This design was run with modified .lib files in place of the original ASAP7 PDK's. Gate delays, capacitances and power were changed (see the excerpt below), so these are not the results of the original ASAP7. The PDK's .lef, .gds and wire RC files are unchanged.

<file path="src/rtl/mem_arbiter.sv">
// mem_arbiter: shares the single memory port between the data cache (D side)
// and the instruction prefetcher (I side). It also steers memory responses
// back to whichever side owns them.
//
// Ports:
//   clock, reset              rising-edge clock; asynchronous active-low reset
//   proc2Dmem_*               D-side request (command/addr/data/size)
//   proc2Imem_*               I-side request from the prefetcher
//   nuke                      pipeline flush; squashes I loads still in flight
//   mem2proc_response         nonzero = request accepted, value is its tag
//   mem2proc_data/_tag        returning data and its tag (0 = no return)
//   proc2mem_*                granted request forwarded to memory
//   Dmem2proc_*/Imem2proc_*   per-side acceptance response, data and tag
//   i_inflight                number of I-owned loads in flight
module mem_arbiter #(
    parameter int unsigned STARVE_LIMIT = 4,
    parameter int unsigned I_MAX_OUT    = 8
) (
    input  logic        clock,
    input  logic        reset,
    input  logic [1:0]  proc2Dmem_command,
    input  logic [63:0] proc2Dmem_addr,
    input  logic [63:0] proc2Dmem_data,
    input  logic [1:0]  proc2Dmem_size,
    input  logic [1:0]  proc2Imem_command,
    input  logic [63:0] proc2Imem_addr,
    input  logic [63:0] proc2Imem_data,
    input  logic [1:0]  proc2Imem_size,
    input  logic        nuke,
    input  logic [3:0]  mem2proc_response,
    input  logic [63:0] mem2proc_data,
    input  logic [3:0]  mem2proc_tag,
    output logic [1:0]  proc2mem_command,
    output logic [63:0] proc2mem_addr,
    output logic [63:0] proc2mem_data,
    output logic [1:0]  proc2mem_size,
    output logic [3:0]  Dmem2proc_response,
    output logic [63:0] Dmem2proc_data,
    output logic [3:0]  Dmem2proc_tag,
    output logic [3:0]  Imem2proc_response,
    output logic [63:0] Imem2proc_data,
    output logic [3:0]  Imem2proc_tag,
    output logic [3:0]  i_inflight
);

    typedef enum logic [1:0] {
        BUS_NONE  = 2'd0,
        BUS_LOAD  = 2'd1,
        BUS_STORE = 2'd2
    } bus_cmd_e;

    localparam int unsigned SW = (STARVE_LIMIT < 1) ? 1 : $clog2(STARVE_LIMIT + 1);

    // Owner table, one bit-vector per field, indexed by tag (entry 0 unused).
    // owner: 0 = D, 1 = I.
    logic [15:0]   tbl_valid, tbl_owner, tbl_squash;
    logic [15:0]   nxt_valid, nxt_owner, nxt_squash;
    logic [SW-1:0] starve_cnt, starve_nxt;
    logic [3:0]    inflight_q, inflight_nxt;

    logic       d_req, i_elig, grant_d, grant_i, accepted, alloc;
    logic       ret_valid, ret_i;
    logic [1:0] grant_cmd;

    always_comb begin
        d_req     = (proc2Dmem_command != BUS_NONE);
        // Eligibility uses the registered count, so a return in this cycle
        // does not free a slot until the next one.
        i_elig    = (proc2Imem_command != BUS_NONE) && (inflight_q < 4'(I_MAX_OUT));
        grant_i   = i_elig && (!d_req || (starve_cnt >= SW'(STARVE_LIMIT)));
        grant_d   = d_req && !grant_i;
        grant_cmd = grant_i ? proc2Imem_command :
                    grant_d ? proc2Dmem_command : BUS_NONE;
        accepted  = (mem2proc_response != '0);
        alloc     = accepted && (grant_cmd == BUS_LOAD);
        ret_valid = (mem2proc_tag != '0) && tbl_valid[mem2proc_tag];
        ret_i     = ret_valid && tbl_owner[mem2proc_tag];
    end

    // Outputs; everything is forced to zero while reset is held.
    always_comb begin
        proc2mem_command   = BUS_NONE;
        proc2mem_addr      = '0;
        proc2mem_data      = '0;
        proc2mem_size      = '0;
        Dmem2proc_response = '0;
        Dmem2proc_data     = '0;
        Dmem2proc_tag      = '0;
        Imem2proc_response = '0;
        Imem2proc_data     = '0;
        Imem2proc_tag      = '0;
        i_inflight         = '0;
        if (reset) begin
            if (grant_i) begin
                proc2mem_command   = proc2Imem_command;
                proc2mem_addr      = proc2Imem_addr;
                proc2mem_data      = proc2Imem_data;
                proc2mem_size      = proc2Imem_size;
                Imem2proc_response = mem2proc_response;
            end else if (grant_d) begin
                proc2mem_command   = proc2Dmem_command;
                proc2mem_addr      = proc2Dmem_addr;
                proc2mem_data      = proc2Dmem_data;
                proc2mem_size      = proc2Dmem_size;
                Dmem2proc_response = mem2proc_response;
            end
            Dmem2proc_data = mem2proc_data;
            Imem2proc_data = mem2proc_data;
            if (ret_valid && !tbl_owner[mem2proc_tag])
                Dmem2proc_tag = mem2proc_tag;
            if (ret_i && !tbl_squash[mem2proc_tag])
                Imem2proc_tag = mem2proc_tag;
            i_inflight = inflight_q;
        end
    end

    // Next state. Ordering matters: the returning entry is cleared first,
    // nuke then squashes surviving I entries, and a new allocation on the
    // same tag overrides both.
    always_comb begin
        nxt_valid  = tbl_valid;
        nxt_owner  = tbl_owner;
        nxt_squash = tbl_squash;
        if (mem2proc_tag != '0) begin
            nxt_valid[mem2proc_tag]  = 1'b0;
            nxt_squash[mem2proc_tag] = 1'b0;
        end
        if (nuke)
            nxt_squash = nxt_squash | (nxt_valid & nxt_owner);
        if (alloc) begin
            nxt_valid[mem2proc_response]  = 1'b1;
            nxt_owner[mem2proc_response]  = grant_i;
            nxt_squash[mem2proc_response] = nuke && grant_i;
        end

        inflight_nxt = inflight_q + {3'b000, alloc && grant_i} - {3'b000, ret_i};

        starve_nxt = starve_cnt;
        if (!i_elig)
            starve_nxt = '0;
        else if (accepted && grant_i)
            starve_nxt = '0;
        else if (accepted && grant_d && (starve_cnt < SW'(STARVE_LIMIT)))
            starve_nxt = starve_cnt + SW'(1);
    end

    always_ff @(posedge clock or negedge reset) begin
        if (!reset) begin
            tbl_valid  <= '0;
            tbl_owner  <= '0;
            tbl_squash <= '0;
            starve_cnt <= '0;
            inflight_q <= '0;
        end else begin
            tbl_valid  <= nxt_valid;
            tbl_owner  <= nxt_owner;
            tbl_squash <= nxt_squash;
            starve_cnt <= starve_nxt;
            inflight_q <= inflight_nxt;
        end
    end

endmodule

</file>
<file path="config.mk">
export PLATFORM = asap7
export DESIGN_NAME = mem_arbiter
export DESIGN_NICKNAME = d
export VERILOG_FILES = /design/src/rtl/mem_arbiter.sv
export SDC_FILE = /design/constraint.sdc
export NUM_CORES = 1
export LEC_CHECK = 0
export ABC_AREA = 1
export ABC_CLOCK_PERIOD_IN_PS = 410
export BC_NLDM_LIB_FILES = /design/modified/asap7sc7p5t_AO_RVT_FF_nldm_211120.lib /design/modified/asap7sc7p5t_INVBUF_RVT_FF_nldm_220122.lib /design/modified/asap7sc7p5t_OA_RVT_FF_nldm_211120.lib /design/modified/asap7sc7p5t_SIMPLE_RVT_FF_nldm_211120.lib /design/modified/asap7sc7p5t_SEQ_RVT_FF_nldm_220123.lib
export BUFFER_PORTS_ARGS = -buffer_cell BUFx4_ASAP7_75t_R
export CAP_MARGIN = 20
export CORE_AREA = 1 1 20.4 20.6
export CORNER = BC
export DETAILED_ROUTE_END_ITERATION = 12
export DIE_AREA = 0 0 21.4 21.6
export HOLD_SLACK_MARGIN = 3.0
export PLACE_DENSITY = 0.58
export SYNTH_ARGS = -nofsm -noshare
export SYNTH_HDL_FRONTEND = slang
export SYNTH_SLANG_ARGS = --single-unit
</file>
<file path="constraint.sdc">
# times in ps, capacitances in fF
create_clock -name clock -period 410 [get_ports clock]
set_input_delay 82 -clock clock [delete_from_list [all_inputs] [get_ports clock]]
set_output_delay 82 -clock clock [all_outputs]
set_load 10 [all_outputs]
</file>
<file path="asap7_excerpts/config.mk">
# Excerpt of asap7/config.mk
# The design's config.mk overrides what is set with ?=.
export DONT_USE_CELLS          = *x1p*_ASAP7* *xp*_ASAP7*
export DONT_USE_CELLS          += SDF* ICG*
export IO_PLACER_H             ?= M4
export IO_PLACER_V             ?= M5
export MIN_ROUTING_LAYER       ?= M2
export MIN_CLK_ROUTING_LAYER   ?= M4
export MAX_ROUTING_LAYER       ?= M7
</file>
<file path="asap7_excerpts/tech.lef">
# Excerpt of asap7/lef/asap7_tech_1x_201209.lef
LAYER M2
  TYPE ROUTING ;
  DIRECTION HORIZONTAL ;
  WIDTH 0.018 ;
  PITCH 0.045 0.036 ;
END M2
LAYER M3
  TYPE ROUTING ;
  DIRECTION VERTICAL ;
  PITCH 0.036 ;
  WIDTH 0.018 ;
END M3
LAYER M4
  TYPE ROUTING ;
  DIRECTION HORIZONTAL ;
  PITCH 0.048 ;
  WIDTH 0.024 ;
END M4
LAYER M5
  TYPE ROUTING ;
  DIRECTION VERTICAL ;
  PITCH 0.048 ;
  WIDTH 0.024 ;
END M5
LAYER M6
  TYPE ROUTING ;
  DIRECTION HORIZONTAL ;
  PITCH 0.064 ;
  WIDTH 0.032 ;
END M6
LAYER M7
  TYPE ROUTING ;
  DIRECTION VERTICAL ;
  PITCH 0.064 ;
  WIDTH 0.032 ;
  TYPE ROUTING ;
  DIRECTION VERTICAL ;
END M7
# Excerpt of asap7/lef/asap7sc7p5t_28_R_1x_220121a.lef
SITE asap7sc7p5t
  CLASS CORE ;
  SIZE 0.054 BY 0.270 ;
END asap7sc7p5t
</file>
<file path="asap7_excerpts/setRC.tcl">
# Excerpt of asap7/setRC.tcl
# kohm/um and fF/um, for estimates until the routed wires are extracted.
set_layer_rc -layer M2 -resistance 4.62311E-02 -capacitance 1.84542E-01
set_layer_rc -layer M3 -resistance 3.63251E-02 -capacitance 1.53955E-01
set_layer_rc -layer M4 -resistance 2.03083E-02 -capacitance 1.89434E-01
set_layer_rc -layer M5 -resistance 1.93005E-02 -capacitance 1.71593E-01
set_layer_rc -layer M6 -resistance 1.18619E-02 -capacitance 1.76146E-01
set_layer_rc -layer M7 -resistance 1.25311E-02 -capacitance 1.47030E-01
set_wire_rc -signal -resistance 3.23151E-02 -capacitance 1.73323E-01
set_wire_rc -clock -resistance 5.13971E-02 -capacitance 1.44549E-01
</file>
<file path="asap7_excerpts/modified/cells.lib">
/* modified .lib (not the original values) */
/* Excerpt of the modified library that the flow read. It holds, for a selection of cell families,
   the type with the most instances after synthesis of run 1. It also covers part of the worst setup
   path after layout of run 1. Delay tables are given for some arcs of that path, cut to the rows
   and columns near its slews and loads. Where several tables fit an arc's edges, the slowest sets
   its delay; tables that set no delay on this path are left out. The other tables are samples, cut
   to their first index points. All files have the units and conditions of the first. Everything
   else is left out. */
/* /design/modified/asap7sc7p5t_AO_RVT_FF_nldm_211120.lib (modified) */
library (asap7sc7p5t_AO_RVT_FF_nldm_211120) {
  delay_model : table_lookup;
  capacitive_load_unit (1,ff);
  leakage_power_unit : "1pW";
  time_unit : "1ps";
  voltage_unit : "1V";
  nom_voltage : 0.77;
  lu_table_template (delay_template_7x7_x1) {
    variable_1 : input_net_transition;
    variable_2 : total_output_net_capacitance;
  }
  power_lut_template (power_template_7x7_x1) {
    variable_1 : input_transition_time;
    variable_2 : total_output_net_capacitance;
  }
  cell (AO32x1_ASAP7_75t_R) {
    area : 0.11664;
    leakage_power () {
      value : 118.332;
    }
    pin (Y) {
      direction : output;
      function : "(A1 * A2 * A3) + (B1 * B2)";
      timing () {
        related_pin : "B2";
        timing_sense : positive_unate;
        timing_type : combinational;
        when : "(A1 * A2 * !A3 * B1)";
        cell_rise (delay_template_7x7_x1) {
          index_1 ("5, 10, 20");
          index_2 ("0.72, 1.44, 2.88");
          values ( \
            "16.6578, 19.4343, 24.0798", \
            "17.5846, 20.3581, 25.0001", \
            "19.3495, 22.13, 26.7757" \
          );
        }
      }
      internal_power () {
        related_pin : "B2";
        when : "(!A1 * !A2 * !A3 * B1)";
        rise_power (power_template_7x7_x1) {
          index_1 ("5, 10, 20");
          index_2 ("0.72, 1.44, 2.88");
          values ( \
            "0.136633, 0.141604, 0.147245", \
            "0.132745, 0.137368, 0.142966", \
            "0.128942, 0.130627, 0.13699" \
          );
        }
      }
    }
    pin (A1) {
      direction : input;
      capacitance : 0.622645;
      rise_capacitance : 0.617157;
      fall_capacitance : 0.622645;
    }
    pin (A2) {
      direction : input;
      capacitance : 0.526105;
      rise_capacitance : 0.526105;
      fall_capacitance : 0.522355;
    }
    pin (A3) {
      direction : input;
      capacitance : 0.579542;
      rise_capacitance : 0.579542;
      fall_capacitance : 0.575492;
    }
    pin (B1) {
      direction : input;
      capacitance : 0.544218;
      rise_capacitance : 0.543378;
      fall_capacitance : 0.544218;
    }
    pin (B2) {
      direction : input;
      capacitance : 0.49626;
      rise_capacitance : 0.49626;
      fall_capacitance : 0.49051;
    }
  }
}
/* /design/modified/asap7sc7p5t_INVBUF_RVT_FF_nldm_220122.lib (modified) */
library (asap7sc7p5t_INVBUF_RVT_FF_nldm_211120) {
  lu_table_template (delay_template_7x7_x1) {
    variable_1 : input_net_transition;
    variable_2 : total_output_net_capacitance;
  }
  cell (BUFx2_ASAP7_75t_R) {
    area : 0.0729;
    leakage_power () {
      value : 165.259;
    }
    pin (Y) {
      direction : output;
      function : "A";
    }
    pin (A) {
      direction : input;
      capacitance : 0.802088;
      rise_capacitance : 0.802088;
      fall_capacitance : 0.801621;
    }
  }
  cell (BUFx6f_ASAP7_75t_R) {
    area : 0.1458;
    pin (Y) {
      direction : output;
      function : "A";
      timing () {
        related_pin : "A";
        timing_sense : positive_unate;
        timing_type : combinational;
        cell_rise (delay_template_7x7_x1) {
          index_1 ("10, 20");
          index_2 ("11.52, 23.04");
          values ( \
            "21.0023, 27.5279", \
            "24.1089, 30.674" \
          );
        }
      }
    }
    pin (A) {
      direction : input;
      capacitance : 1.85309;
      rise_capacitance : 1.85309;
      fall_capacitance : 1.84817;
    }
  }
  cell (INVx1_ASAP7_75t_R) {
    area : 0.04374;
    leakage_power () {
      value : 32.9424;
    }
    pin (Y) {
      direction : output;
      function : "!A";
      timing () {
        related_pin : "A";
        timing_sense : negative_unate;
        timing_type : combinational;
        cell_rise (delay_template_7x7_x1) {
          index_1 ("5, 10, 20");
          index_2 ("0.72, 1.44, 2.88");
          values ( \
            "6.74396, 9.30826, 14.3296", \
            "8.66312, 11.4919, 16.4905", \
            "11.3791, 15.1365, 21.0573" \
          );
        }
      }
    }
    pin (A) {
      direction : input;
      capacitance : 0.793111;
      rise_capacitance : 0.793066;
      fall_capacitance : 0.793111;
    }
  }
}
/* /design/modified/asap7sc7p5t_OA_RVT_FF_nldm_211120.lib (modified) */
library (asap7sc7p5t_OA_RVT_FF_nldm_211120) {
  lu_table_template (delay_template_7x7_x1) {
    variable_1 : input_net_transition;
    variable_2 : total_output_net_capacitance;
  }
  cell (OA21x2_ASAP7_75t_R) {
    area : 0.10206;
    pin (Y) {
      direction : output;
      function : "(A1 * B) + (A2 * B)";
      timing () {
        related_pin : "B";
        timing_sense : positive_unate;
        timing_type : combinational;
        when : "(A1 * !A2)";
        cell_rise (delay_template_7x7_x1) {
          index_1 ("10, 20");
          index_2 ("1.44, 2.88, 5.76");
          values ( \
            "25.7081, 29.532, 36.1005", \
            "28.3974, 32.2159, 38.7897" \
          );
        }
        cell_fall (delay_template_7x7_x1) {
          index_1 ("40, 80");
          index_2 ("5.76, 11.52, 23.04");
          values ( \
            "41.8272, 52.3033, 72.4937", \
            "51.7373, 62.3283, 82.6238" \
          );
        }
      }
    }
    pin (A1) {
      direction : input;
      capacitance : 0.729661;
      rise_capacitance : 0.719942;
      fall_capacitance : 0.729661;
    }
    pin (A2) {
      direction : input;
      capacitance : 0.765218;
      rise_capacitance : 0.765218;
      fall_capacitance : 0.765137;
    }
    pin (B) {
      direction : input;
      capacitance : 0.750859;
      rise_capacitance : 0.750859;
      fall_capacitance : 0.742517;
    }
  }
  cell (OAI21x1_ASAP7_75t_R) {
    area : 0.11664;
    leakage_power () {
      value : 102.564;
    }
    pin (Y) {
      direction : output;
      function : "(!A1 * !A2) + (!B)";
    }
    pin (A1) {
      direction : input;
      capacitance : 1.46227;
      rise_capacitance : 1.46227;
      fall_capacitance : 1.44541;
    }
    pin (A2) {
      direction : input;
      capacitance : 1.27313;
      rise_capacitance : 1.27158;
      fall_capacitance : 1.27313;
    }
    pin (B) {
      direction : input;
      capacitance : 1.62709;
      rise_capacitance : 1.62636;
      fall_capacitance : 1.62709;
    }
  }
}
/* /design/modified/asap7sc7p5t_SIMPLE_RVT_FF_nldm_211120.lib (modified) */
library (asap7sc7p5t_SIMPLE_RVT_FF_nldm_250407) {
  lu_table_template (delay_template_7x7) {
    variable_1 : input_net_transition;
    variable_2 : total_output_net_capacitance;
  }
  power_lut_template (power_template_7x7) {
    variable_1 : input_transition_time;
    variable_2 : total_output_net_capacitance;
  }
  cell (AND2x2_ASAP7_75t_R) {
    area : 0.08748;
    cell_leakage_power : 174.554;
    leakage_power () {
      value : 174.554;
    }
    pin (Y) {
      direction : output;
      function : "(A * B)";
      timing () {
        related_pin : "A";
        timing_sense : positive_unate;
        timing_type : combinational;
        cell_rise (delay_template_7x7) {
          index_1 ("5, 10, 20, 40");
          index_2 ("1.44, 2.88");
          values ( \
            "18.1782, 21.2908", \
            "19.3915, 22.5012", \
            "21.5569, 24.6831", \
            "24.6713, 27.8592" \
          );
        }
      }
      internal_power () {
        related_pin : "B";
        rise_power (power_template_7x7) {
          index_1 ("5, 10");
          index_2 ("1.44, 2.88, 5.76");
          values ( \
            "0.519727, 0.537082, 0.553787", \
            "0.511868, 0.527038, 0.545433" \
          );
        }
      }
    }
    pin (A) {
      direction : input;
      capacitance : 0.63339;
      rise_capacitance : 0.63339;
      fall_capacitance : 0.620744;
    }
    pin (B) {
      direction : input;
      capacitance : 0.646252;
      rise_capacitance : 0.645276;
      fall_capacitance : 0.646252;
    }
  }
  cell (FAx1_ASAP7_75t_R) {
    area : 0.20412;
    cell_leakage_power : 257.411;
    leakage_power () {
      value : 257.411;
    }
    pin (CON) {
      direction : output;
      function : "(!A * !B) + (!A * !CI) + (!B * !CI)";
      timing () {
        related_pin : "A";
        timing_sense : negative_unate;
        timing_type : combinational;
        cell_rise (delay_template_7x7) {
          index_1 ("5, 10");
          index_2 ("0.72, 1.44, 2.88");
          values ( \
            "23.7379, 30.1259, 42.7616", \
            "26.0267, 32.4362, 45.1093" \
          );
        }
      }
    }
    pin (SN) {
      direction : output;
      function : "(A * B * !CI) + (A * !B * CI) + (!A * B * CI) + (!A * !B * !CI)";
    }
    pin (A) {
      direction : input;
      capacitance : 2.12501;
      rise_capacitance : 2.12501;
      fall_capacitance : 2.12306;
    }
    pin (B) {
      direction : input;
      capacitance : 2.33166;
      rise_capacitance : 2.32826;
      fall_capacitance : 2.33166;
    }
    pin (CI) {
      direction : input;
      capacitance : 1.71734;
      rise_capacitance : 1.715;
      fall_capacitance : 1.71734;
    }
  }
  cell (NAND2x1_ASAP7_75t_R) {
    area : 0.08748;
    cell_leakage_power : 78.1344;
    leakage_power () {
      value : 78.1344;
    }
    pin (Y) {
      direction : output;
      function : "(!A) + (!B)";
    }
    pin (A) {
      direction : input;
      capacitance : 1.32715;
      rise_capacitance : 1.32715;
      fall_capacitance : 1.28573;
    }
    pin (B) {
      direction : input;
      capacitance : 1.32908;
      rise_capacitance : 1.3271;
      fall_capacitance : 1.32908;
    }
  }
  cell (NAND2x2_ASAP7_75t_R) {
    area : 0.1458;
    pin (Y) {
      direction : output;
      function : "(!A) + (!B)";
      timing () {
        related_pin : "A";
        timing_sense : negative_unate;
        timing_type : combinational;
        cell_rise (delay_template_7x7) {
          index_1 ("10, 20, 40");
          index_2 ("1.44, 2.88");
          values ( \
            "9.25513, 11.2647", \
            "12.1029, 14.5084", \
            "16.2136, 19.3072" \
          );
        }
      }
    }
    pin (A) {
      direction : input;
      capacitance : 2.58188;
      rise_capacitance : 2.58188;
      fall_capacitance : 2.50451;
    }
    pin (B) {
      direction : input;
      capacitance : 2.73276;
      rise_capacitance : 2.72808;
      fall_capacitance : 2.73276;
    }
  }
  cell (NOR2x1_ASAP7_75t_R) {
    area : 0.08748;
    cell_leakage_power : 61.011;
    leakage_power () {
      value : 61.011;
    }
    pin (Y) {
      direction : output;
      function : "(!A * !B)";
      timing () {
        related_pin : "A";
        timing_sense : negative_unate;
        timing_type : combinational;
        cell_rise (delay_template_7x7) {
          index_1 ("5, 10");
          index_2 ("0.72, 1.44");
          values ( \
            "8.71783, 11.145", \
            "10.2837, 12.7884" \
          );
        }
      }
    }
    pin (A) {
      direction : input;
      capacitance : 1.14391;
      rise_capacitance : 1.10539;
      fall_capacitance : 1.14391;
    }
    pin (B) {
      direction : input;
      capacitance : 1.1594;
      rise_capacitance : 1.1594;
      fall_capacitance : 1.15734;
    }
  }
  cell (OR3x2_ASAP7_75t_R) {
    area : 0.10206;
    cell_leakage_power : 180.798;
    leakage_power () {
      value : 180.798;
    }
    pin (Y) {
      direction : output;
      function : "(A) + (B) + (C)";
      timing () {
        related_pin : "A";
        timing_sense : positive_unate;
        timing_type : combinational;
        cell_rise (delay_template_7x7) {
          index_1 ("5, 10, 20");
          index_2 ("1.44, 2.88, 5.76");
          values ( \
            "17.8195, 21.2583, 27.4625", \
            "20.1846, 23.6199, 29.8383", \
            "23.9701, 27.4542, 33.6992" \
          );
        }
      }
    }
    pin (A) {
      direction : input;
      capacitance : 0.680754;
      rise_capacitance : 0.680754;
      fall_capacitance : 0.679677;
    }
    pin (B) {
      direction : input;
      capacitance : 0.637659;
      rise_capacitance : 0.625344;
      fall_capacitance : 0.637659;
    }
    pin (C) {
      direction : input;
      capacitance : 0.669144;
      rise_capacitance : 0.655583;
      fall_capacitance : 0.669144;
    }
  }
  cell (TIEHIx1_ASAP7_75t_R) {
    area : 0.04374;
    cell_leakage_power : 1.47889;
    leakage_power () {
      value : 1.47889;
    }
    pin (H) {
      direction : output;
      function : "1";
    }
  }
  cell (XOR2x2_ASAP7_75t_R) {
    area : 0.16038;
    cell_leakage_power : 173.492;
    leakage_power () {
      value : 173.492;
    }
    pin (Y) {
      direction : output;
      function : "(A * !B) + (!A * B)";
      timing () {
        related_pin : "A";
        timing_sense : non_unate;
        timing_type : combinational;
        cell_rise (delay_template_7x7) {
          index_1 ("5, 10");
          index_2 ("1.44, 2.88");
          values ( \
            "30.7469, 34.188", \
            "32.7, 36.1466" \
          );
        }
      }
    }
    pin (A) {
      direction : input;
      capacitance : 1.08545;
      rise_capacitance : 1.0014;
      fall_capacitance : 1.08545;
    }
    pin (B) {
      direction : input;
      capacitance : 1.1791;
      rise_capacitance : 1.1791;
      fall_capacitance : 1.17197;
    }
  }
}
/* /design/modified/asap7sc7p5t_SEQ_RVT_FF_nldm_220123.lib (modified) */
library (asap7sc7p5t_SEQ_RVT_FF_nldm_220123) {
  lu_table_template (delay_template_7x7) {
    variable_1 : input_net_transition;
    variable_2 : total_output_net_capacitance;
  }
  power_lut_template (passive_power_template_7x1) {
    variable_1 : input_transition_time;
  }
  cell (DFFASRHQNx1_ASAP7_75t_R) {
    area : 0.37908;
    leakage_power () {
      value : 181.137;
    }
    pin (QN) {
      direction : output;
      function : "IQN";
      timing () {
        related_pin : "CLK";
        timing_sense : non_unate;
        timing_type : rising_edge;
        cell_fall (delay_template_7x7) {
          index_1 ("20, 40, 80");
          index_2 ("2.88, 5.76");
          values ( \
            "65.9178, 78.3417", \
            "71.2553, 83.6893", \
            "78.3656, 90.7938" \
          );
        }
      }
    }
    pin (CLK) {
      direction : input;
      capacitance : 0.56353;
      rise_capacitance : 0.56353;
      fall_capacitance : 0.563313;
      internal_power () {
        when : "(!D * !RESETN * !SETN * !QN)";
        rise_power (passive_power_template_7x1) {
          index_1 ("5, 10");
          values ( \
            "0.3345, 0.32966" \
          );
        }
      }
    }
    pin (D) {
      direction : input;
      capacitance : 0.69824;
      rise_capacitance : 0.69824;
      fall_capacitance : 0.694972;
    }
    pin (RESETN) {
      direction : input;
      capacitance : 0.899258;
      rise_capacitance : 0.899258;
      fall_capacitance : 0.896339;
    }
    pin (SETN) {
      direction : input;
      capacitance : 1.3042;
      rise_capacitance : 1.30156;
      fall_capacitance : 1.3042;
    }
    ff (IQN,IQNN) {
      clear : "!SETN";
      clocked_on : "CLK";
      next_state : "!D";
      preset : "!RESETN";
    }
  }
}
</file>
# results with the modified .lib
**The excerpt's cells in the synthesized netlist of run 1**

Instances and area:

| library cell | number | area of all instances (sq um) |
|---|---|---|
| AND2x2 | 147 | 12.860 |
| AO32x1 | 142 | 16.563 |
| INVx1 | 134 | 5.861 |
| BUFx2 | 131 | 9.550 |
| NAND2x1 | 123 | 10.760 |
| NOR2x1 | 61 | 5.336 |
| DFFASRHQNx1 | 52 | 19.712 |
| NAND2x2 | 13 | 1.895 |
| OAI21x1 | 6 | 0.700 |
| BUFx6f | 5 | 0.729 |
| OA21x2 | 4 | 0.408 |
| XOR2x2 | 2 | 0.321 |
| FAx1 | 1 | 0.204 |
| OR3x2 | 1 | 0.102 |
| TIEHIx1 | 1 | 0.044 |
| types not in the excerpt (18) | 133 | 14.420 |
| all cells | 956 | 99.465 |

**Worst setup path after layout of run 1, arc by arc**

With extracted wires. A load is pins plus wire; the timer also models wire resistance, so a delay can differ from the table's value at that load.

- Kind: reg2out
- Clock arrival at the launching flip-flop: 58.1 ps

Arc by arc:

| library cell | arc | edges | input wire delay (ps) | slew at the input (ps) | output load (fF) | arc delay (ps) | arrival at the output (ps) |
|---|---|---|---|---|---|---|---|
| DFFASRHQNx1 | CLK to QN | rise to fall | 0.0 | 28.1 | 3.54 | 70.7 | 128.8 |
| OA21x2 | B to Y | fall to fall | 0.7 | 40.1 | 6.32 | 42.6 | 172.2 |
| NAND2x2 | A to Y | fall to rise | 0.5 | 30.9 | 1.88 | 15.2 | 187.8 |
| OA21x2 | B to Y | rise to rise | 0.1 | 16.1 | 2.96 | 31.2 | 219.2 |
| BUFx6f | A to Y | rise to rise | 0.2 | 19.8 | 17.70 | 26.3 | 245.7 |
| BUFx10 | A to Y | rise to rise | 1.5 | 28.3 | 8.94 | 26.3 | 273.5 |
| AO32x1 | B2 to Y | rise to rise | 3.8 | 18.8 | 1.95 | 23.4 | 300.7 |
| AND2x2 | A to Y | rise to rise | 0.4 | 17.8 | 1.97 | 22.2 | 323.3 |
| BUFx6f | A to Y | rise to rise | 0.1 | 14.5 | 12.62 | 21.1 | 344.4 |

- Arrival: 348.3 ps
- Required time: 328.0 ps
- Slack: -20.3 ps

# results with the modified .lib
==> flow_summary_export.csv, run 1 <==
group,metric,value,unit
sta,tns,-1856,ps
setup_path,reg2regPathDepth,12,
sta,rsz0062_at_grt,"true",
sta,period_needed,430,ps
cts,cts.sink_count,52,
setup_path,r2r_setup_slack,26,ps
setup_path,worstReg2RegStart,"inflight_q[3]",
drt,wirelength,5.65,mm
place,place_area,165,um2
floorplan,ios,619,
power,irDropWorstVdd,0.00309,V
setup_path,critPathKind,"reg -> out",
drt,drt_iter0_drc,362,
layout,nets,1909,
drt,wl_per_cell,3.30,um
sta,setup_ws,-20.3,ps
cts,cts-htree-levels,2,
cts,clock_path_buffers,2,
drt,routed-wl-m3,2.02,mm
floorplan,start_util,0.265,
sta,tightest_slew,114,ps
floorplan,fp.dieW,21.4,um
yosys,synth_cells,956,
layout,finish.utilization,0.458,
yosys,ys_seq_elements,52,
drt,final_antenna_net_count,0,
yosys,avgSynthCellArea,0.104,um2
yosys,ys_types,33,
floorplan,die_h,21.6,um
place,dp_cells,1689,
setup_path,critical_path.startpoint_type,"flop",
drt,drcViolationCount,0,
layout,final.fill_count,2125,
job,maxCapViolations,0,
place,detailedPlacementHpwl,4.89,mm
yosys,ys_seq_area_frac,0.198,
yosys,yosysWarnings,1,
cts,cts_inserted_buffers,5,
layout,final_cell_area,172,um2
run_status,outcome,"complete, but fails checks",
sta,fmax,2.32,GHz
yosys,yosysTopAreaCellShare,0.198,
floorplan,core,376,um2
floorplan,die_area,462,um2
sta,whs,23.5,ps
setup_path,end_kind,"primary output",
grt,grt_max_degree,135,
cts,clkTransAtPathRegs,28,ps
drt,wl_m4,1.40,mm
drt,num_vias,11894,
cts,clock_latency,59,ps
hold_path,hold_path.class,"in -> async",
sta,hold_violations,0,
power,p_per_area,11600,nW/um2
sta,max_slew_margin,0.645,
drt,wl_m2,1.77,mm
sta,skew,4.64,ps
floorplan,fp-row-count,72,
power,power,1.99,mW
sta,final_max_slew_viol_count,0,
drt,drt_pass1_iterations,4,
grt,grt_overflow,0,
place,pre_cts_ws,-13.0,ps
grt,grt_usage,0.142,
yosys,synth_area,99.5,um2
place,gp_congestion,0.642,
setup_path,r2r-end,"inflight_q[2]",
place,portBuffers,618,
sta,fin_crit_sh,1.05,
grt,grt_pass1_wl,7.62,mm
layout,antenna_cells,0,
power,cellLeakagePower,194,nW
layout,layout.cells.non_filler,1714,
grt,first_global_vias,10852,
yosys,synth_top_area_cell,"DFFASRHQNx1",
yosys,synth_area_leaders,"DFFASRHQNx1, AO32x1, AND2x2, NAND2x1, BUFx2",
layout,area_growth,73.2,%
setup_path,crit_required,328,ps
layout,drive_above_1_share,0.583,
cts,cts_tree,"built",
cts,cts-root-buf,"BUFx4",
run_status,violations,"setup timing",
sta,setup_viol,136,
setup_path,worstPathArrival,348,ps
drt,vias_per_cell,6.94,
setup_path,cp_max_fo,11,
report_power, final:
group | switching [mW] | total, mW | internal [mW]
clock network | 0.0727 | 0.120 | 0.0475
logic | 0.870 | 1.57 | 0.703
registers | 0.0410 | 0.298 | 0.257
total | 0.984 | 1.99 | 1.01
cell usage in the layout, fill, tap and decap left out:
| master | synthesis | routed |
|---|---|---|
| BUFx24 | 0 | 1 |
| INVx1 | 134 | 131 |
| AOI211x1 | 1 | 1 |
| AND2x2 | 147 | 147 |
| AND3x1 | 14 | 14 |
| AO21x1 | 35 | 35 |
| AO32x1 | 142 | 142 |
| XNOR2x2 | 1 | 1 |
| FAx1 | 1 | 1 |
| AND4x1 | 5 | 5 |
| AOI22x1 | 3 | 3 |
| AOI21x1 | 14 | 14 |
| NOR2x2 | 5 | 5 |
| OR3x2 | 1 | 1 |
| OAI21x1 | 6 | 6 |
| AO22x1 | 7 | 7 |
| BUFx12f | 0 | 4 |
| BUFx3 | 3 | 53 |
| BUFx6f | 5 | 102 |
| BUFx5 | 0 | 7 |
| BUFx4 | 0 | 527 |
| TIEHIx1 | 1 | 52 |
| XOR2x2 | 2 | 2 |
| AO21x2 | 24 | 24 |
| AND3x4 | 3 | 3 |
| NAND3x1 | 9 | 9 |
| BUFx4f | 2 | 5 |
| INVx2 | 4 | 7 |
| BUFx10 | 0 | 2 |
| OA21x2 | 4 | 4 |
| INVx5 | 1 | 3 |
| AND2x4 | 1 | 1 |
| NOR2x1 | 61 | 61 |
| INVx3 | 0 | 1 |
| DFFASRHQNx1 | 52 | 52 |
| BUFx8 | 0 | 1 |
| NAND2x1 | 123 | 121 |
| NAND2x2 | 13 | 15 |
cells by family (layout without fill, tap and decap cells):
group / count (synthesis) / in the layout / share of synthesized area
adder cells (fa/ha/maj): 1 / 1 / 0.00205
XOR/XNOR: 3 / 3 / 0.00484
flip-flops: 52 / 52 / 0.198
buffers and inverters: 281 / 844 / 0.172
AO/OA/AOI/OAI: 236 / 236 / 0.265
AND/OR/NAND/NOR: 382 / 382 / 0.358
other: 1 / 52 / 0.000440
flip-flops by register name, summed over array words and instances, names as in the netlist:
name / count
inflight_q: 4
tbl_squash: 15
starve_cnt: 3
tbl_owner: 15
tbl_valid: 15
critical path, stage by stage, from the launching register on:
cell         delay [ps]
DFFASRHQNx1          71
OA21x2               43
NAND2x2              15
OA21x2               31
BUFx6f               26
BUFx10               26
AO32x1               23
AND2x2               22
BUFx6f               21
metal layers:
| layer | GRT usage | part of all wire | up-vias |
|---|---|---|---|
| M4 | 0.171 | 0.25 | 378 |
| M1 | - | - | 4325 |
| M3 | 0.212 | 0.36 | 1189 |
| M5 | 0.0629 | 0.083 | 2 |
| M7 | 0 | 0 | - |
| M2 | 0.274 | 0.31 | 6000 |
| M6 | 0 | 0 | 0 |
Yosys cell counts, drive strengths merged:
library cell / number
DFFASRHQN: 52
AO22: 7
OA21: 4
AND2: 148
FA: 1
AOI22: 3
AND3: 17
AOI21: 14
AO32: 142
AND4: 5
NAND2: 136
OR3: 1
BUF: 141
NAND3: 9
AO21: 59
XNOR2: 1
AOI211: 1
XOR2: 2
INV: 140
TIEHI: 1
OAI21: 6
NOR2: 66
timing repair:
| action | 4_1_cts | 5_1_grt |
|---|---|---|
| gates resized for setup | 185 | 32 |
| setup endpoints to repair | 139 | 148 |
| hold buffers | 0 | 0 |
| cloned | 4 | 0 |
| pin swaps | 3 | 15 |
| setup buffers | 4 | 9 |
final cells by class:
class                   count  area, um2  area share
inverters                 140       6.36      0.0369
repair buffers            696       76.1       0.442
multi-input cells         622       62.8       0.364
flip-flops and latches     52       19.7       0.114
clock buffers               6      0.627     0.00364
well taps                 144       4.20      0.0244
clock inverters             2      0.160    0.000931
tie cells                  52       2.27      0.0132
how the worst max path moves through the flow:
| stage | start | endpoint | cells after the start |
|---|---|---|---|
| after floorplan | mem2proc_tag[0] | Imem2proc_tag[0] | 11 |
| after global placement | mem2proc_tag[0] | Imem2proc_tag[0] | 12 |
| after detailed placement | mem2proc_tag[0] | Imem2proc_tag[0] | 12 |
| after CTS | inflight_q[3] | proc2mem_addr[2] | 8 |
| after global routing | inflight_q[3] | proc2mem_addr[11] | 8 |
| final | inflight_q[3] | proc2mem_addr[2] | 8 |
(Power assumes the default switching activity.)
==> run 2: changes to the inputs <==
--- a/config.mk
+++ b/config.mk
@@ -15,7 +15,7 @@
 export DETAILED_ROUTE_END_ITERATION = 12
 export DIE_AREA = 0 0 21.4 21.6
 export HOLD_SLACK_MARGIN = 3.0
-export PLACE_DENSITY = 0.58
+export PLACE_DENSITY = 0.54
 export SYNTH_ARGS = -nofsm -noshare
 export SYNTH_HDL_FRONTEND = slang
 export SYNTH_SLANG_ARGS = --single-unit
# results with the modified .lib
==> run 2 against run 1 <==
Effect of this change: the flow still finishes with violations (setup timing); non-clock buffer count is 6 higher; clock power is essentially flat; cell count grew 0.35%; setup slack worse by 3.0 ps; design area is 0.96% higher; fmax shrank 0.68%; clock skew decreased by 0.16 ps; register-to-register slack gained 17 ps; largest power group unchanged.
==> flow_summary_export.csv, run 2 (synthesis results as in run 1) <==
group,metric,value,unit
grt,grt_max_degree,55,
setup_path,end_kind,"primary output",
setup_path,reg2regPathDepth,10,
setup_path,cp_max_fo,24,
sta,final_max_slew_viol_count,0,
place,detailedPlacementHpwl,5.00,mm
setup_path,critPathKind,"reg -> out",
drt,wl_per_cell,3.38,um
layout,layout_commonest_cell,"BUFx4",
sta,tns,-2216,ps
drt,num_vias,12094,
cts,cts_inserted_buffers,5,
layout,regArea,19.7,um2
sta,skew,4.48,ps
sta,tightest_slew,123,ps
drt,wirelength,5.82,mm
floorplan,ios,619,
cts,cts-htree-levels,2,
sta,whs,24.6,ps
drt,vias_per_cell,7.03,
place,portBuffers,618,
layout,area_growth,74.8,%
sta,period_needed,433,ps
setup_path,r2r_setup_slack,44,ps
sta,fmax,2.31,GHz
layout,finish.utilization,0.463,
layout,drive_above_1_share,0.588,
floorplan,fp-row-count,72,
grt,grt_overflow,0,
layout,antenna_cells,0,
cts,cts.sink_count,52,
layout,final_cell_mix,"BUFx4, AND2x2, AO32x1",
grt,first_global_vias,11020,
layout,layout.cells.non_filler,1720,
layout,nets,1915,
sta,hold_violations,0,
sta,setup_ws,-23.2,ps
drt,drt_pass1_iterations,4,
hold_path,hold_path.class,"in -> async",
place,place_area,165,um2
floorplan,fp.dieW,21.4,um
cts,clock_latency,58,ps
job,maxCapViolations,0,
floorplan,die_h,21.6,um
setup_path,worstPathArrival,351,ps
power,p_per_area,11800,nW/um2
cts,clkTransAtPathRegs,28,ps
setup_path,critical_path.startpoint_type,"flop",
layout,final_cell_area,174,um2
power,cellLeakagePower,197,nW
run_status,outcome,"complete, but fails checks",
cts,cts_tree,"built",
drt,drt_iter0_drc,332,
sta,setup_viol,140,
grt,grt_pass1_wl,7.70,mm
cts,cts-root-buf,"BUFx4",
grt,grt_usage,0.144,
drt,final_antenna_net_count,0,
setup_path,crit_required,328,ps
layout,top_regs,"tbl_owner: 15 flops, tbl_squash: 15 flops, tbl_valid: 15 flops",
floorplan,start_util,0.265,
layout,final.fill_count,2066,
floorplan,die_area,462,um2
layout,multiInputGateArea,62.8,um2
cts,clock_path_buffers,2,
sta,fin_crit_sh,1.06,
power,irDropWorstVdd,0.00247,V
drt,drcViolationCount,0,
setup_path,r2r-end,"inflight_q[2]",
setup_path,worstReg2RegStart,"inflight_q[3]",
cts,cts_hold_buf,0,
sta,rsz0062_at_grt,"true",
run_status,violations,"setup timing",
floorplan,core,376,um2
sta,max_slew_margin,0.616,
place,dp_cells,1688,
place,gp_congestion,0.648,
==> run 2: how the worst max path moves through the flow <==
stage,start,to,slack (ps)
detailed placement,mem2proc_tag[0],Imem2proc_tag[1],-12
floorplan,mem2proc_tag[0],Imem2proc_tag[0],4
global placement,mem2proc_tag[0],Imem2proc_tag[2],-10
global route,inflight_q[3],proc2mem_addr[46],-33
CTS,inflight_q[3],proc2mem_addr[1],-20
finish,inflight_q[3],proc2mem_addr[24],-23
==> run 2: timing repair <==
action                     4_1_cts  5_1_grt
gates cloned                     5        5
setup buffers                   12        2
resized for setup              113      159
pin swaps                       12       11
setup endpoints to repair      144      144
==> run 2: per-layer routing <==
metal,up-vias,track usage,wire length (um)
M1,4337,-,-
M2,6182,0.321,2160
M3,1205,0.211,2070
M4,364,0.124,1120
M5,4,0.0667,462
M6,2,0,0
M7,-,0,1
==> run 2: area by class of cell <==
class                      count  share of cell area
timing repair buffer         702               0.447
multi-input combinational    622               0.361
sequential                    52               0.113
inverter                     140              0.0370
tap                          144              0.0241
tie                           52              0.0131
clock buffer                   7             0.00428
clock inverter                 1            0.000419
==> run 2: report_power, final <==
| part | internal (mW) | switching (mW) | total [mW] |
|---|---|---|---|
| Combinational | 0.726 | 0.899 | 1.63 |
| Sequential | 0.257 | 0.0414 | 0.299 |
| Clock | 0.0537 | 0.0697 | 0.123 |
| Total | 1.04 | 1.01 | 2.05 |
==> run 2: worst max-delay path, cell delays in order (launching register included) <==
cell and delay (ps):
DFFASRHQNx1 72, OA21x2 40, NAND2x2 12, OA21x2 30
BUFx6f 24, BUFx12f 24, AO32x1 31, AND2x2 24
BUFx6f 21
==> run 2: through the flow <==
| step | setup slack (ps) | total power [mW] |
|---|---|---|
| 4_1_cts | -20.5 | 1.97 |
| 3_3_place_gp | -10.0 | 1.78 |
| 3_5_place_dp | -11.9 | 1.78 |
| 5_1_grt | -33.0 | 2.10 |
| 6_report | -23.2 | 2.05 |
| 2_1_floorplan | 4.14 | 1.32 |
==> run 3: changes to the inputs <==
--- a/config.mk
+++ b/config.mk
@@ -9,13 +9,12 @@
 export ABC_CLOCK_PERIOD_IN_PS = 410
 export BC_NLDM_LIB_FILES = /design/modified/asap7sc7p5t_AO_RVT_FF_nldm_211120.lib /design/modified/asap7sc7p5t_INVBUF_RVT_FF_nldm_220122.lib /design/modified/asap7sc7p5t_OA_RVT_FF_nldm_211120.lib /design/modified/asap7sc7p5t_SIMPLE_RVT_FF_nldm_211120.lib /design/modified/asap7sc7p5t_SEQ_RVT_FF_nldm_220123.lib
 export BUFFER_PORTS_ARGS = -buffer_cell BUFx4_ASAP7_75t_R
-export CAP_MARGIN = 20
 export CORE_AREA = 1 1 20.4 20.6
 export CORNER = BC
 export DETAILED_ROUTE_END_ITERATION = 12
 export DIE_AREA = 0 0 21.4 21.6
 export HOLD_SLACK_MARGIN = 3.0
-export PLACE_DENSITY = 0.54
+export RECOVER_POWER = 25
 export SYNTH_ARGS = -nofsm -noshare
 export SYNTH_HDL_FRONTEND = slang
 export SYNTH_SLANG_ARGS = --single-unit
# results with the modified .lib
==> run 3 against run 2 <==
Effect of this change: the run still ends with setup timing unresolved; sequential share of layout area is 0.43 points lower; via count is 3.3% higher; die area unchanged; total power up 7.7%; global-route usage is essentially flat; design area up 3.9%; utilization is 1.8 points higher; sequential cell count is the same; non-clock buffer count rose by 30; largest power group unchanged.
==> flow_summary_export.csv, run 3 (synthesis results as in run 1) <==
group,metric,value,unit
sta,tightest_slew,201,ps
layout,layout.cells.non_filler,1750,
grt,grt_usage,0.144,
power,p_per_area,12200,nW/um2
cts,clkTransAtPathRegs,30,ps
floorplan,fp-row-count,72,
sta,hold_violations,0,
floorplan,core,376,um2
drt,vias_per_cell,7.14,
sta,rsz0062_at_grt,"true",
floorplan,die_area,462,um2
sta,fmax,2.32,GHz
cts,clock_latency,61,ps
sta,setup_viol,136,
drt,drcViolationCount,0,
cts,cts-root-buf,"BUFx4",
drt,num_vias,12497,
cts,cts_hold_buf,0,
drt,wl_m4,1.39,mm
run_status,violations,"setup timing",
grt,grt_max_degree,69,
sta,skew,6.19,ps
setup_path,critical_path.startpoint_type,"flop",
floorplan,ios,619,
place,place_area,166,um2
sta,setup_ws,-20.7,ps
place,detailedPlacementHpwl,4.89,mm
run_status,outcome,"complete, but fails checks",
grt,grt_pass1_wl,7.69,mm
drt,drt_pass1_iterations,6,
power,power_frac_seq,0.135,
power,power,2.21,mW
layout,nets,1945,
place,pre_cts_ws,-14.9,ps
grt,first_global_vias,11148,
layout,layout_commonest_cell,"BUFx4",
power,swShare,0.478,
layout,final_cell_mix,"BUFx4, BUFx6f, AND2x2",
drt,wl_per_cell,3.41,um
cts,cts_tree,"built",
layout,final_cell_area,181,um2
setup_path,end_kind,"primary output",
place,dp_cells,1697,
cts,cts.sink_count,52,
power,irDropWorstVdd,0.00375,V
setup_path,critPathKind,"reg -> out",
sta,max_slew_margin,0.373,
layout,finish.utilization,0.481,
drt,routed-wl-m3,2.18,mm
place,portBuffers,618,
sta,fin_crit_sh,1.05,
grt,grt_overflow,0,
drt,wirelength,5.97,mm
drt,drt_iter0_drc,370,
floorplan,fp.dieW,21.4,um
power,power.share.clock,0.067,
layout,top_regs,"tbl_owner: 15 flops, tbl_squash: 15 flops, tbl_valid: 15 flops",
cts,cts-htree-levels,2,
power,p_int,1.15,mW
job,maxCapViolations,0,
floorplan,start_util,0.265,
drt,final_antenna_net_count,0,
cts,clock_path_buffers,2,
layout,area_growth,81.7,%
power,cellLeakagePower,212,nW
layout,drive_above_1_share,0.596,
setup_path,worstPathArrival,349,ps
place,gp_congestion,0.651,
setup_path,crit_required,328,ps
sta,period_needed,431,ps
layout,antenna_cells,0,
setup_path,cp_max_fo,10,
drt,wl_m2,1.96,mm
power,p_switching,1.05,mW
cts,cts_inserted_buffers,5,
hold_path,hold_path.class,"in -> async",
floorplan,die_h,21.6,um
power,power_frac_comb,0.798,
sta,final_max_slew_viol_count,0,
==> run 3: final cells by class <==
type | count | area (um2)
fillers | 2087 | 195
repair buffers | 732 | 84.2
multi-input cells | 622 | 62.9
flip-flops and latches | 52 | 19.7
inverters | 140 | 6.40
well taps | 144 | 4.20
tie cells | 52 | 2.27
clock buffers | 6 | 0.831
clock inverters | 2 | 0.204
==> run 3: power by group through the flow <==
stage	combinational, mW	clock [mW]	sequential, mW
after floorplan	1.03	0	0.298
final	1.76	0.148	0.299
after global placement	1.47	0	0.304
after global routing	1.80	0.152	0.302
after CTS	1.63	0.147	0.298
after detailed placement	1.47	0	0.303
==> run 3: path summary, 6_finish.rpt <==
path	startpoint	to	slack, ps	depth (start not counted)
worst max-delay path	inflight_q[3]	proc2mem_addr[11]	-21	8
worst min-delay path	reset	tbl_squash[14]	29	1
worst max register to register	starve_cnt[2]	inflight_q[2]	33	12
worst min register to register	tbl_valid[3]	tbl_valid[3]	68	2
max in group asynchronous	reset	tbl_valid[3]	237	2
min in group clock	tbl_valid[3]	tbl_valid[3]	68	2
==> run 3: through the flow <==
stage               hold slack [ps]  TNS [ps]
floorplan                      60.2         0
global placement               67.2     -56.2
detailed placement             67.4     -59.6
CTS                            29.3     -1409
global route                   29.2     -2847
finish                         29.5     -1630
==> run 3: critical path: stages, from the launching register on <==
cell and delay, ps:
DFFASRHQNx1 71, OA21x2 38, NAND2x2 11, OA21x2 35, BUFx10 31, BUFx6f 26, AO32x1 20, AND2x2 21
BUFx6f 21
==> run 3: timing repair <==
action                                  4_1_cts  5_1_grt
gates cloned                                  9       17
setup buffers                                10        9
endpoints found under the setup margin      141      143
pin swaps                                    10       18
resized for setup                           263      105
==> run 3: layer usage <==
layer,GRT usage,up-vias,part of all wire
M7,0,-,0
M6,0,0,0.00050
M5,0.0566,4,0.072
M4,0.153,405,0.23
M3,0.219,1391,0.37
M2,0.295,6300,0.33
M1,-,4397,-
